===== config.mk =====
export PLATFORM = ihp-sg13g2
export DESIGN_NAME = ffo32_scan_sequencer
export DESIGN_NICKNAME = d
export VERILOG_FILES = /design/src/rtl/ffo32_scan_sequencer.sv
export SDC_FILE = /design/constraint.sdc
export NUM_CORES = 1
export LEC_CHECK = 0
export ABC_AREA = 0
export ABC_CLOCK_PERIOD_IN_PS = 1000
export CAP_MARGIN = 20
export CORE_MARGIN = 22
export CORE_UTILIZATION = 55
export CTS_CLUSTER_DIAMETER = 80
export DETAILED_ROUTE_END_ITERATION = 10
export DONT_BUFFER_PORTS = 1
export GPL_ROUTABILITY_DRIVEN = 0
export PLACE_DENSITY = 0.72
export SYNTH_ARGS = -nofsm -noshare
export SYNTH_HDL_FRONTEND = slang
export SYNTH_SLANG_ARGS = --single-unit

===== constraint.sdc =====
create_clock -name clock -period 1 [get_ports clock]
set_input_delay 0.05 -clock clock [delete_from_list [all_inputs] [get_ports clock]]
set_output_delay 0.05 -clock clock [all_outputs]
set_load 0.02 [all_outputs]

===== src/rtl/ffo32_scan_sequencer.sv =====
// Walks every set bit of a word through the sequential 32-bit find-first-one engine.
// Define FFO_SEQ_STATS_EN to add the hit_count output.
module ffo32_scan_sequencer #(
    parameter int MAX_HITS = 32
) (
    input  logic        clock,
    input  logic        reset_n,
    input  logic        vec_valid,
    input  logic [0:31] vec_in,
    output logic        vec_ready,
    output logic        ffo_start,
    output logic [0:31] ffo_b,
    input  logic        ffo_v,
    input  logic [4:0]  ffo_p,
    input  logic        ffo_ready,
    output logic        idx_valid,
    output logic [4:0]  idx,
    input  logic        idx_ready,
    output logic        word_done
`ifdef FFO_SEQ_STATS_EN
    ,
    output logic [5:0]  hit_count
`endif
);

    typedef enum logic [2:0] {
        IDLE,
        LAUNCH,
        WAIT,
        EMIT,
        DONE
    } state_t;

    localparam logic [5:0] MAX = 6'(MAX_HITS);

    state_t      state;
    logic [0:31] w;
    logic [5:0]  hits;

    assign vec_ready = (state == IDLE);
    assign ffo_start = (state == LAUNCH);
    assign idx_valid = (state == EMIT);
    assign word_done = (state == DONE);
    assign ffo_b     = w;

    always_ff @(posedge clock or negedge reset_n) begin
        if (!reset_n) begin
            state <= IDLE;
            w     <= '0;
            hits  <= '0;
            idx   <= '0;
`ifdef FFO_SEQ_STATS_EN
            hit_count <= '0;
`endif
        end else begin
            unique case (state)
                IDLE: begin
                    if (vec_valid) begin
                        w    <= vec_in;
                        hits <= '0;
                        if (vec_in != '0) begin
                            state <= LAUNCH;
                        end else begin
                            state <= DONE;
`ifdef FFO_SEQ_STATS_EN
                            hit_count <= '0;
`endif
                        end
                    end
                end
                LAUNCH: state <= WAIT;
                WAIT: begin
                    if (ffo_ready) begin
                        if (ffo_v) begin
                            idx      <= ffo_p;
                            w[ffo_p] <= 1'b0;
                            if (hits != MAX) begin
                                hits <= hits + 6'd1;
                            end
                            state <= EMIT;
                        end else begin
                            // engine found nothing although W was nonzero
                            state <= DONE;
`ifdef FFO_SEQ_STATS_EN
                            hit_count <= hits;
`endif
                        end
                    end
                end
                EMIT: begin
                    if (idx_ready) begin
                        if (w == '0 || hits >= MAX) begin
                            state <= DONE;
`ifdef FFO_SEQ_STATS_EN
                            hit_count <= hits;
`endif
                        end else begin
                            state <= LAUNCH;
                        end
                    end
                end
                DONE:    state <= IDLE;
                default: state <= IDLE;
            endcase
        end
    end

endmodule


After elaboration in Yosys (flattened, before gate mapping)
Cells that the tools add are included.
Widths: inputs -> output; s select.
Operators by class
  bitwise logic cells: 3
  eq/ne operators: 10
  $lt $le $gt $ge: 3
  reduce and logical (&&, ||, !) cells: 10
  add/subtract/negate cells: 1
  mux-type cells: 18
Operator list (count)
  $mux 32: 3
  $pmux 32 s2: 1
  $and 32x32->32: 1
  $logic_not 32->1: 1
  $not 32->32: 1
  $reduce_bool 32->1: 1
  $mux 6: 4
  $mux 3: 6
  $ge 6x6->1 const B: 2
  $pmux 3 s4: 1
  $pmux 6 s2: 1
  $ne 2x2->1 const B: 4
  $add 6x1->6 const B: 1
  $eq 3x2->1 const B: 2
  $lt 6x1->1 const B: 1
  $ne 6x6->1 const B: 1
  $not 5->6: 1
  $reduce_and 3->1: 2
  $demux 1 s5: 1
  $reduce_and 5->1: 1
  $reduce_and 4->1: 1
  $eq 3x1->1 const B: 1
  $eq 3x3->1 const B: 1
  $logic_not 3->1: 1
  5 further kinds: 5
Storage, ports and cells
  word-level logic and storage cells: 49
  register bits after elaboration: 46
  input bits: 43

Longest topological paths before layout
Gate-level depths: netlist (run 1).
  depth after elaboration: 10
  mapped depth: 7

Worst setup path after synthesis (run 1)
Ideal clock, no wire load.
  kind: flip-flop to flip-flop
  start point: reg state[1]
  end point: reg w (netlist bit ffo_b[2])
  cell stages (with the launch flop): 7
  data arrival time: 881 ps
  path buffers: 1
  slack: 2 ps
  cells stage by stage: dfrbpq_1 -> nand3_1 -> a21o_2 -> nor2_2 -> buf_8 -> a22oi_1 -> inv_1
Between the ends
  word-level cells in the longest chain between the ends: 3
  elaborated cells between the ends (all ways): 8
  those cells by class: eq/ne: 4; mux: 1; reduce/logical: 3
Ends and longest elaborated chain
  start, declared: RTL line 36  | state_t state;
  start signal, assigned: RTL line 48  | state <= IDLE;
  start signal, assigned: RTL line 62  | state <= LAUNCH;
  start signal, assigned: RTL line 64  | state <= DONE;
  $eq 3x2->1 / $logic_not 3->1 (equally long branches): RTL line 56  | unique case (state)
  $ne 2x2->1 (no line) / $reduce_bool 2->1 (equally long branches)
  $reduce_and 4->1 (no line)
  end signal, assigned: RTL line 59  | w <= vec_in;
  end, declared: RTL line 37  | logic [0:31] w;
Several ways; a longest one is shown, not always the timed one.
A chain may end at the register's enable or synchronous reset.

Final worst setup path (run 1)
  start point: reg state[1]
  end point: reg w (netlist bit ffo_b[29])
Same word-level chain as after synthesis.

==> metrics.txt, run 1 <==
mux cell area share after synthesis=2.03%; synth unique cells=30; routed vias=2621; unrepaired setup endpoints after global routing=yes; total wire length=12300 um; Relative slew margins=90.0%; pwr/cell area=between 1000 and 1500 mW/mm^2; switching share of power=32.9%; failing checks=max-fanout violations, negative setup slack; drt pass-1 iters=4; # setup viols final=35; Fin Setup TNS=-706 ps; Hold Vio Cnt, Final=0; area of the core=between 0.007 and 0.008 mm^2; fmax=0.932 GHz; DRC=0; sequential share of the synthesized area=49.4%; worst r2r dst=ffo_b[29]; startpoint types=flip-flop; # IOs=84; hpwl dp=approximately 8400 um; number of synthesized register bits=46; post-synthesis compound-gate area fraction=18.1%; chip width=approximately 140 um; Tot Pwr=8.08 mW; pins over their fanout limit=1; Placed Area=0.00492 mm^2; slowest stage delay, CP=220 ps; TritonCTS clock tree=built; area of the multi-input gates=approximately 0.0019 mm^2; final period utilization=107%; largest cells by area after synthesis=dfrbpq_1 (49%), o21ai_1 (8.8%), a22oi_1 (7.9%), nor4_1 (5.5%), inv_1 (4.7%); Final Max Tran Viols=0; clock sinks=46; clk_skew=4.57 ps; CP Capture Type=flip-flop; largest family of logic cells by synthesized area=simple AND/OR/NAND/NOR gates; Worst-path clk slew=roughly 50 ps; Flop pwr share=49.3%; die area=0.0182 mm^2; status=finished, violations left; Crit path buffers/inverters=4; Synth area leader=dfrbpq_1; Max Cap Viol=0; worst r2r src=state[1]; Detail Route Antenna Nets=0; Mean Syn Cell Area=15.6 um^2; H-tree depth=3; post-route cell area=0.00603 mm^2; crit-path cells=nand3_1, buf_1, a21oi_2, buf_8, buf_1, o21ai_1, a22oi_1, inv_1; I/O Buffers=0; Starting Density=57.8%; first-pass GRT wire length=17700 um; initial DRC count=around 170; fraction of layout cells with a size suffix above 1=13.2%; placement row count=23; clock buffer depth=2; Int Pwr=5.42 mW; Leak=166 nW; XOR/XNOR Fraction of Synth Area=0%; Primary FF master, synth=dfrbpq_1; setup slack after placement=-52.7 ps; R2R depth=8; top-area cell type share of the netlist area=49.4%; overflow left after global routing=0; Hold Path End=idx[3]; Critical Setup Path Class=flip-flop to flip-flop; total CTS buffers=9; CP required=1120 ps; Post-Syn Instances=292; GRT Total Usage=a little under a tenth; crit path time final=1070 ps; mapped cell area=0.00456 mm^2; worst-skew pair later-pin latency=roughly 230 ps; initial antenna violation count=0; fillers=332; worst-margin pin slew=~250 ps; worst-path fanout max=8; cell with the most instances after synthesis=dfrbpq_1; combinational power share=just over 40%; Vias/cell=between 6 and 7; Psw=roughly 2.7 mW; VDD IR max=9.07 mV; yosys warns=1; crit-path leading delay family=buffers and inverters; Die Y=135 um; tap cells=0; pin count of the biggest net entering global routing=between 40 and 50; Clk pwr share=9.2%; Worst Path Arrival=1190 ps; Layout area overhead=32.2%; vias in the first global route=2486; most used cell, CP=buf_1; routed length per instance=between 30 and 40 um; Commonest cells post-synth=dfrbpq_1 (46), o21ai_1 (44), inv_1 (39), a22oi_1 (33), nor2_1 (25); setup ws final=-72.5 ps; nets=436; Hold Path Class=input pin to flip-flop; CP max-delay cell=dfrbpq_2; setup slack, reg-to-reg=-70 ps; Storage cell area=0.00226 mm^2; Hold Path Origin=ffo_p[3]; root buffer cell=buf_4; post-synthesis simple-gate area fraction=~20%; Hold Path Depth=2; Ant. Diodes=0; syn_nets=335
## worst max-delay path by stage
stage	to	cells after the start	from
CTS	ffo_b[10]	7	state[0]
global route	ffo_b[3]	8	state[1]
detailed placement	ffo_b[30]	7	state[1]
global placement	state[0]	5	ffo_b[1]
floorplan	ffo_b[2]	6	state[1]
finish	ffo_b[29]	8	state[1]
## repair_timing
item,CTS,global route
resized for setup,13,17
endpoints found under the hold margin,84,46
endpoints found under the setup margin,36,43
gates cloned,0,0
setup buffers,0,5
hold buffers,38,1
pin swaps,7,34
## routing by layer
metal	track usage [%]	up-vias	wire length (um)
Metal5	0	-	25
Metal4	0.420	2	889
Metal2	24.9	1218	6340
Metal1	-	1273	-
Metal3	12.8	128	5010
## registers in the layout, indices dropped and copies added (netlist names)
| register | flops |
|---|---|
| hits | 6 |
| idx | 5 |
| ffo_b | 32 |
| state | 3 |
## layout make-up
cell class	instances	area share, %
multi-input combinational	191	32.3
sequential	46	37.5
clock buffer	9	2.17
inverter	39	3.52
clock inverter	2	0.181
timing repair buffer	106	24.4
## through the flow
stage                     util [%]  hold slack, ps  instances
final                         76.4            18.9        393
after global routing          76.4            11.4        393
after CTS                     73.1           -72.7        387
after detailed placement      62.3             166        338
after global placement        62.3             163        338
after floorplan                  -             147        292
## power by group through the flow
| stage | Clock (mW) | Combinational (mW) | Sequential [mW] |
|---|---|---|---|
| final | 0.747 | 3.35 | 3.99 |
| after global routing | 0.820 | 3.62 | 4.04 |
| after CTS | 0.757 | 2.98 | 3.96 |
| after detailed placement | 0 | 2.80 | 3.95 |
| after global placement | 0 | 2.74 | 3.94 |
| after floorplan | 0 | 1.51 | 4.29 |
## kinds of logic (layout without fill, tap and decap cells)
logic type      count (synthesis)  in the layout
compound gates                 83             83
mux                             5              5
flops                          46             46
buf+inv                        55            156
simple gates                  103            103
## placed cells by master (no fill, tap or decap), drive strengths merged, types with 3 or more instances in the layout
master,netlist,layout
nor3,10,10
dlygate4sd3,0,38
mux2,5,5
a22oi,33,33
nand2,14,14
and2,3,3
inv,39,41
nor2,27,27
or2,3,3
nor4,23,23
a21oi,3,3
dfrbpq,46,46
nand3b,3,3
buf,16,77
nand2b,9,9
o21ai,44,44
nand3,6,6
Note: power is estimated with default switching activity, not from simulation.
==> run 2: changes to the inputs <==
==> constraint.sdc (replaced) <==
create_clock -name clock -period 1 [get_ports clock]
set_input_delay 0.1 -clock clock [delete_from_list [all_inputs] [get_ports clock]]
set_output_delay 0.1 -clock clock [all_outputs]
set_load 0.02 [all_outputs]
==> metrics.txt, run 2 (synthesis gave the netlist of run 1 again) <==
unrepaired setup endpoints after global routing=yes; Final Max Tran Viols=0 (unchanged); H-tree depth=3 (unchanged); Tot Pwr=8.13 mW (+0.64%); routed vias=2626 (+0.19%); fraction of layout cells with a size suffix above 1=16.1% (+2.9 points); worst-path fanout max=3 (-5); VDD IR max=9.89 mV (+9.0%); GRT Total Usage=8.63% (-0.49 points); # IOs=84 (unchanged); CP Capture Type=flip-flop; worst r2r dst=ffo_b[13]; die area=0.0182 mm^2 (unchanged); crit path time final=1040 ps (-29.1 ps); Vias/cell=6.72 (+0.70%); pwr/cell area=1360 mW/mm^2 (+1.7%); startpoint types=flip-flop; overflow left after global routing=0 (unchanged); worst r2r src=state[0]; status=finished, violations left; initial antenna violation count=0 (unchanged); tap cells=0 (unchanged); Die Y=135 um (unchanged); I/O Buffers=0 (unchanged); root buffer cell=buf_4; final period utilization=104% (-2.9 points); final hold slack=16.2 ps (-2.71 ps); Relative slew margins=83.0% (-7.0 points); vias in the first global route=2444 (-1.7%); hpwl dp=8680 um (+3.6%); max FFs per register=32 (unchanged); Hold Path Class=input pin to flip-flop; setup slack after placement=-89.2 ps (-36.5 ps); CP required=1120 ps (about the same); # setup viols final=31 (-11%); failing checks=max-fanout violations, negative setup slack; Worst Path Arrival=1160 ps (-30 ps); area of the core=0.00789 mm^2 (unchanged); setup ws final=-43.5 ps (+29.1 ps); Critical Setup Path Class=flip-flop to flip-flop; most frequent cells in the layout=buf_1 (47), o21ai_1 (44), dfrbpq_1 (42); worst-margin pin slew=425 ps (+176 ps); first-pass GRT wire length=17000 um (-4.3%); most common cell after layout, fill and taps aside=buf_1; initial DRC count=241 (+43%); clock buffer depth=2 (unchanged); nets=434 (-0.46%); Worst-path clk slew=40 ps (about the same); placement row count=23 (unchanged); DRC=0 (unchanged); Cell Count, Final, Fillers Out=391 (-0.51%); Ant. Diodes=0 (unchanged); Detail Route Antenna Nets=0 (unchanged); Hold Path End=ffo_b[14]; chip width=135 um (unchanged); total wire length=11900 um (-3.3%); total CTS buffers=9 (unchanged); clk_skew=4.75 ps (+0.179 ps); setup slack, reg-to-reg=-40 ps (+30 ps); routed length per instance=30.3 um (-2.8%); TritonCTS clock tree=built; clock sinks=46 (unchanged); pin count of the biggest net entering global routing=47 (unchanged); fmax=0.958 GHz (+2.8%); Hold Path Depth=2 (unchanged); Final Core Density=75.6% (-0.83 points); Layout area overhead=30.7%; Hold Vio Cnt, Final=0 (unchanged); Hold Path Origin=vec_in[14]; worst-skew pair later-pin latency=230 ps (about the same); R2R depth=7 (-1); drt pass-1 iters=4 (unchanged); Cells after DPL=340 (+0.59%); Starting Density=57.8% (unchanged); Leak=169 nW (+1.6%); Max Cap Viol=0 (unchanged); pins over their fanout limit=2 (+1)
==> run 2: cell types whose count changed in the layout (fill, tap and decap cells not counted), sizes merged <==
cell	before	now
dlygate4sd3	38	29
buf	77	84
==> run 2: what timing repair did <==
action / 4_1_cts / 5_1_grt
setup endpoints to repair: 39 / 45
hold buffers: 25 / 5
pin swaps: 19 / 29
hold endpoints to repair: 56 / 18
gates resized for setup: 15 / 21
setup buffers: 3 / 8
==> run 2: metal layers <==
layer   up-vias  global-route usage, %  routed length, um  part of all wire [%]
Metal3      131                   12.7               4950                    42
Metal2     1219                   23.0               6160                    52
Metal1     1272                      -                  -                     -
Metal5        -                      0                  9                 0.076
Metal4        4                  0.105                739                   6.2
==> run 2: how the worst max path moves through the flow <==
stage               startpoint  slack (ps)   endpoint
floorplan             state[1]           2   ffo_b[2]
global placement      ffo_b[8]         -60   state[0]
detailed placement    ffo_b[1]         -90   state[0]
CTS                   state[1]         -10   ffo_b[3]
global route          ffo_b[1]         -90   state[2]
finish                state[0]         -40  ffo_b[13]
==> run 2: power breakdown <==
part | internal, mW | switching (mW)
clock network | 0.337 | 0.394
logic | 1.54 | 1.89
registers | 3.60 | 0.377
==> run 2: cell type report <==
cell class	count	area [um^2]
Inverter	39	216
Timing Repair Buffer	104	1380
Multi-Input combinational cell	191	1960
Clock buffer	9	131
Clock inverter	2	10.9
Sequential cell	46	2260
Fill cell	334	1920
==> run 2: worst max-delay path: stages (launching register included) <==
cell and delay [ps]:
dfrbpq_2 200, or2_1 150, a21o_2 160, nor2_2 110
buf_8 110, buf_1 80, a22oi_1 80, inv_1 40
==> run 2: stage by stage <==
step,instance area [um^2],setup TNS [ps]
finish,5960,-606
global route,5960,-2100
CTS,5640,-130
detailed placement,4970,-682
global placement,4970,-105
floorplan,4560,0
==> run 3: changes to the inputs <==
TNS_END_PERCENT = 10   (was not set)
==> metrics.txt, run 3 (synthesis gave the netlist of run 1 again) <==
status=finished, violations left; failing checks=max-fanout violations, negative setup slack; tap cells=0 (unchanged); pwr/cell area=1370 mW/mm^2 (+0.50%); Cell Count, Final, Fillers Out=385 (-1.5%); Worst-path clk slew=50 ps (about the same); Worst Path Arrival=1150 ps (about the same); pin count of the biggest net entering global routing=47 (unchanged); overflow left after global routing=0 (unchanged); R2R depth=5 (-2); Die Y=135 um (unchanged); max FFs per register=32 (unchanged); clk_skew=4.14 ps (-0.611 ps); routed vias=2601 (-0.95%); Hold Vio Cnt, Final=0 (unchanged); Critical Setup Path Class=flip-flop to flip-flop; Max Cap Viol=0 (unchanged); Layout area overhead=26.8%; slowest stage delay, CP=200 ps (about the same); Hold Path Class=input pin to flip-flop; # IOs=84 (unchanged); CP max-delay cell=nand4_1; clock sinks=46 (unchanged); Ant. Diodes=0 (unchanged); CP required=1110 ps (about the same); Hold Path End=ffo_b[29]; Final Max Tran Viols=0 (unchanged); Crit path buffers/inverters=0 (-3); CP Capture Type=flip-flop; total wire length=11700 um (-0.93%); unrepaired setup endpoints after global routing=yes; placement row count=23 (unchanged); Cells after DPL=340 (unchanged); total CTS buffers=9 (unchanged); worst-skew pair later-pin latency=230 ps (about the same); TritonCTS clock tree=built; fmax=0.967 GHz (+0.93%); Relative slew margins=83.3% (+0.27 points); # setup viols final=20 (-35%); Hold Path Origin=vec_in[29]; pins over their fanout limit=2 (unchanged); initial antenna violation count=0 (unchanged); root buffer cell=buf_4; worst-path fanout max=2 (-1); post-route cell area=0.00579 mm^2 (-3.0%); setup slack after placement=-89.2 ps (unchanged); crit-path cells=nor4_2, nand4_1, o21ai_1, a221oi_1, nor2_1; Placed Area=0.00497 mm^2 (unchanged); worst r2r src=ffo_b[1]; chip width=135 um (unchanged); Starting Density=57.8% (unchanged); setup slack, reg-to-reg=-30 ps (about the same); Leak=174 nW (+2.9%); hpwl dp=8680 um (unchanged); final hold slack=11.6 ps (-4.58 ps); final period utilization=103% (-0.97 points); area of the core=0.00789 mm^2 (unchanged); VDD IR max=8.37 mV (-15%); DRC=0 (unchanged); Tot Pwr=7.93 mW (-2.5%); routed length per instance=30.5 um (+0.62%); worst-margin pin slew=418 ps (-6.82 ps); vias in the first global route=2442 (-0.082%); H-tree depth=3 (unchanged); die area=0.0182 mm^2 (unchanged); clock buffer depth=2 (unchanged); setup ws final=-33.8 ps (+9.65 ps); worst r2r dst=state[2]; crit path time final=1030 ps (-9.65 ps); Hold Path Depth=2 (unchanged); most frequent cells in the layout=o21ai_1 (44), buf_1 (44), dfrbpq_1 (42); crit-path leading delay family=simple AND/OR/NAND/NOR gates; initial DRC count=275 (+14%); GRT Total Usage=8.63% (about the same); fraction of layout cells with a size suffix above 1=14.3% (-1.8 points); I/O Buffers=0 (unchanged); startpoint types=flip-flop; Vias/cell=6.76 (+0.59%); Detail Route Antenna Nets=0 (unchanged); drt pass-1 iters=4 (unchanged); first-pass GRT wire length=16900 um (-0.17%); nets=428 (-1.4%)
run 3: how the worst max path moves through the flow:
stage,startpoint,endpoint,depth (start not counted)
after floorplan,state[1],ffo_b[2],6
after global placement,ffo_b[8],state[0],5
after detailed placement,ffo_b[1],state[0],5
after CTS,state[1],ffo_b[3],7
after global routing,ffo_b[1],state[2],5
final,ffo_b[1],state[2],5
run 3: final cells by class:
cell class	instances	area, um^2
sequential	46	2260
timing repair buffer	98	1240
fill	353	2100
inverter	39	216
multi-input combinational	191	1930
clock buffer	9	131
clock inverter	2	10.9
run 3: power breakdown:
| group | total [mW] | internal (mW) | switching (mW) |
|---|---|---|---|
| Clock | 0.733 | 0.337 | 0.396 |
| Sequential | 3.98 | 3.60 | 0.371 |
| Combinational | 3.22 | 1.39 | 1.84 |
| Total | 7.93 | 5.33 | 2.60 |
run 3: timing repair:
action,CTS,global route
cloned,0,0
pin swaps,17,17
setup buffers,2,4
hold endpoints to repair,56,17
endpoints found under the setup margin,39,43
hold buffers,25,4
gates resized for setup,14,11
run 3: per-stage QoR:
| stage | TNS [ps] | utilization [%] |
|---|---|---|
| finish | -202 | 73.4 |
| global route | -1880 | 73.4 |
| CTS | -120 | 71.2 |
| detailed placement | -682 | 63.1 |
| global placement | -105 | 63.1 |
| floorplan | 0 | - |
run 3: metal layers:
metal	vias up	routed length [um]	global-route usage [%]
Metal4	0	711	0.105
Metal3	150	4900	12.7
Metal2	1197	6140	23.0
Metal1	1254	-	-
Metal5	-	0	0
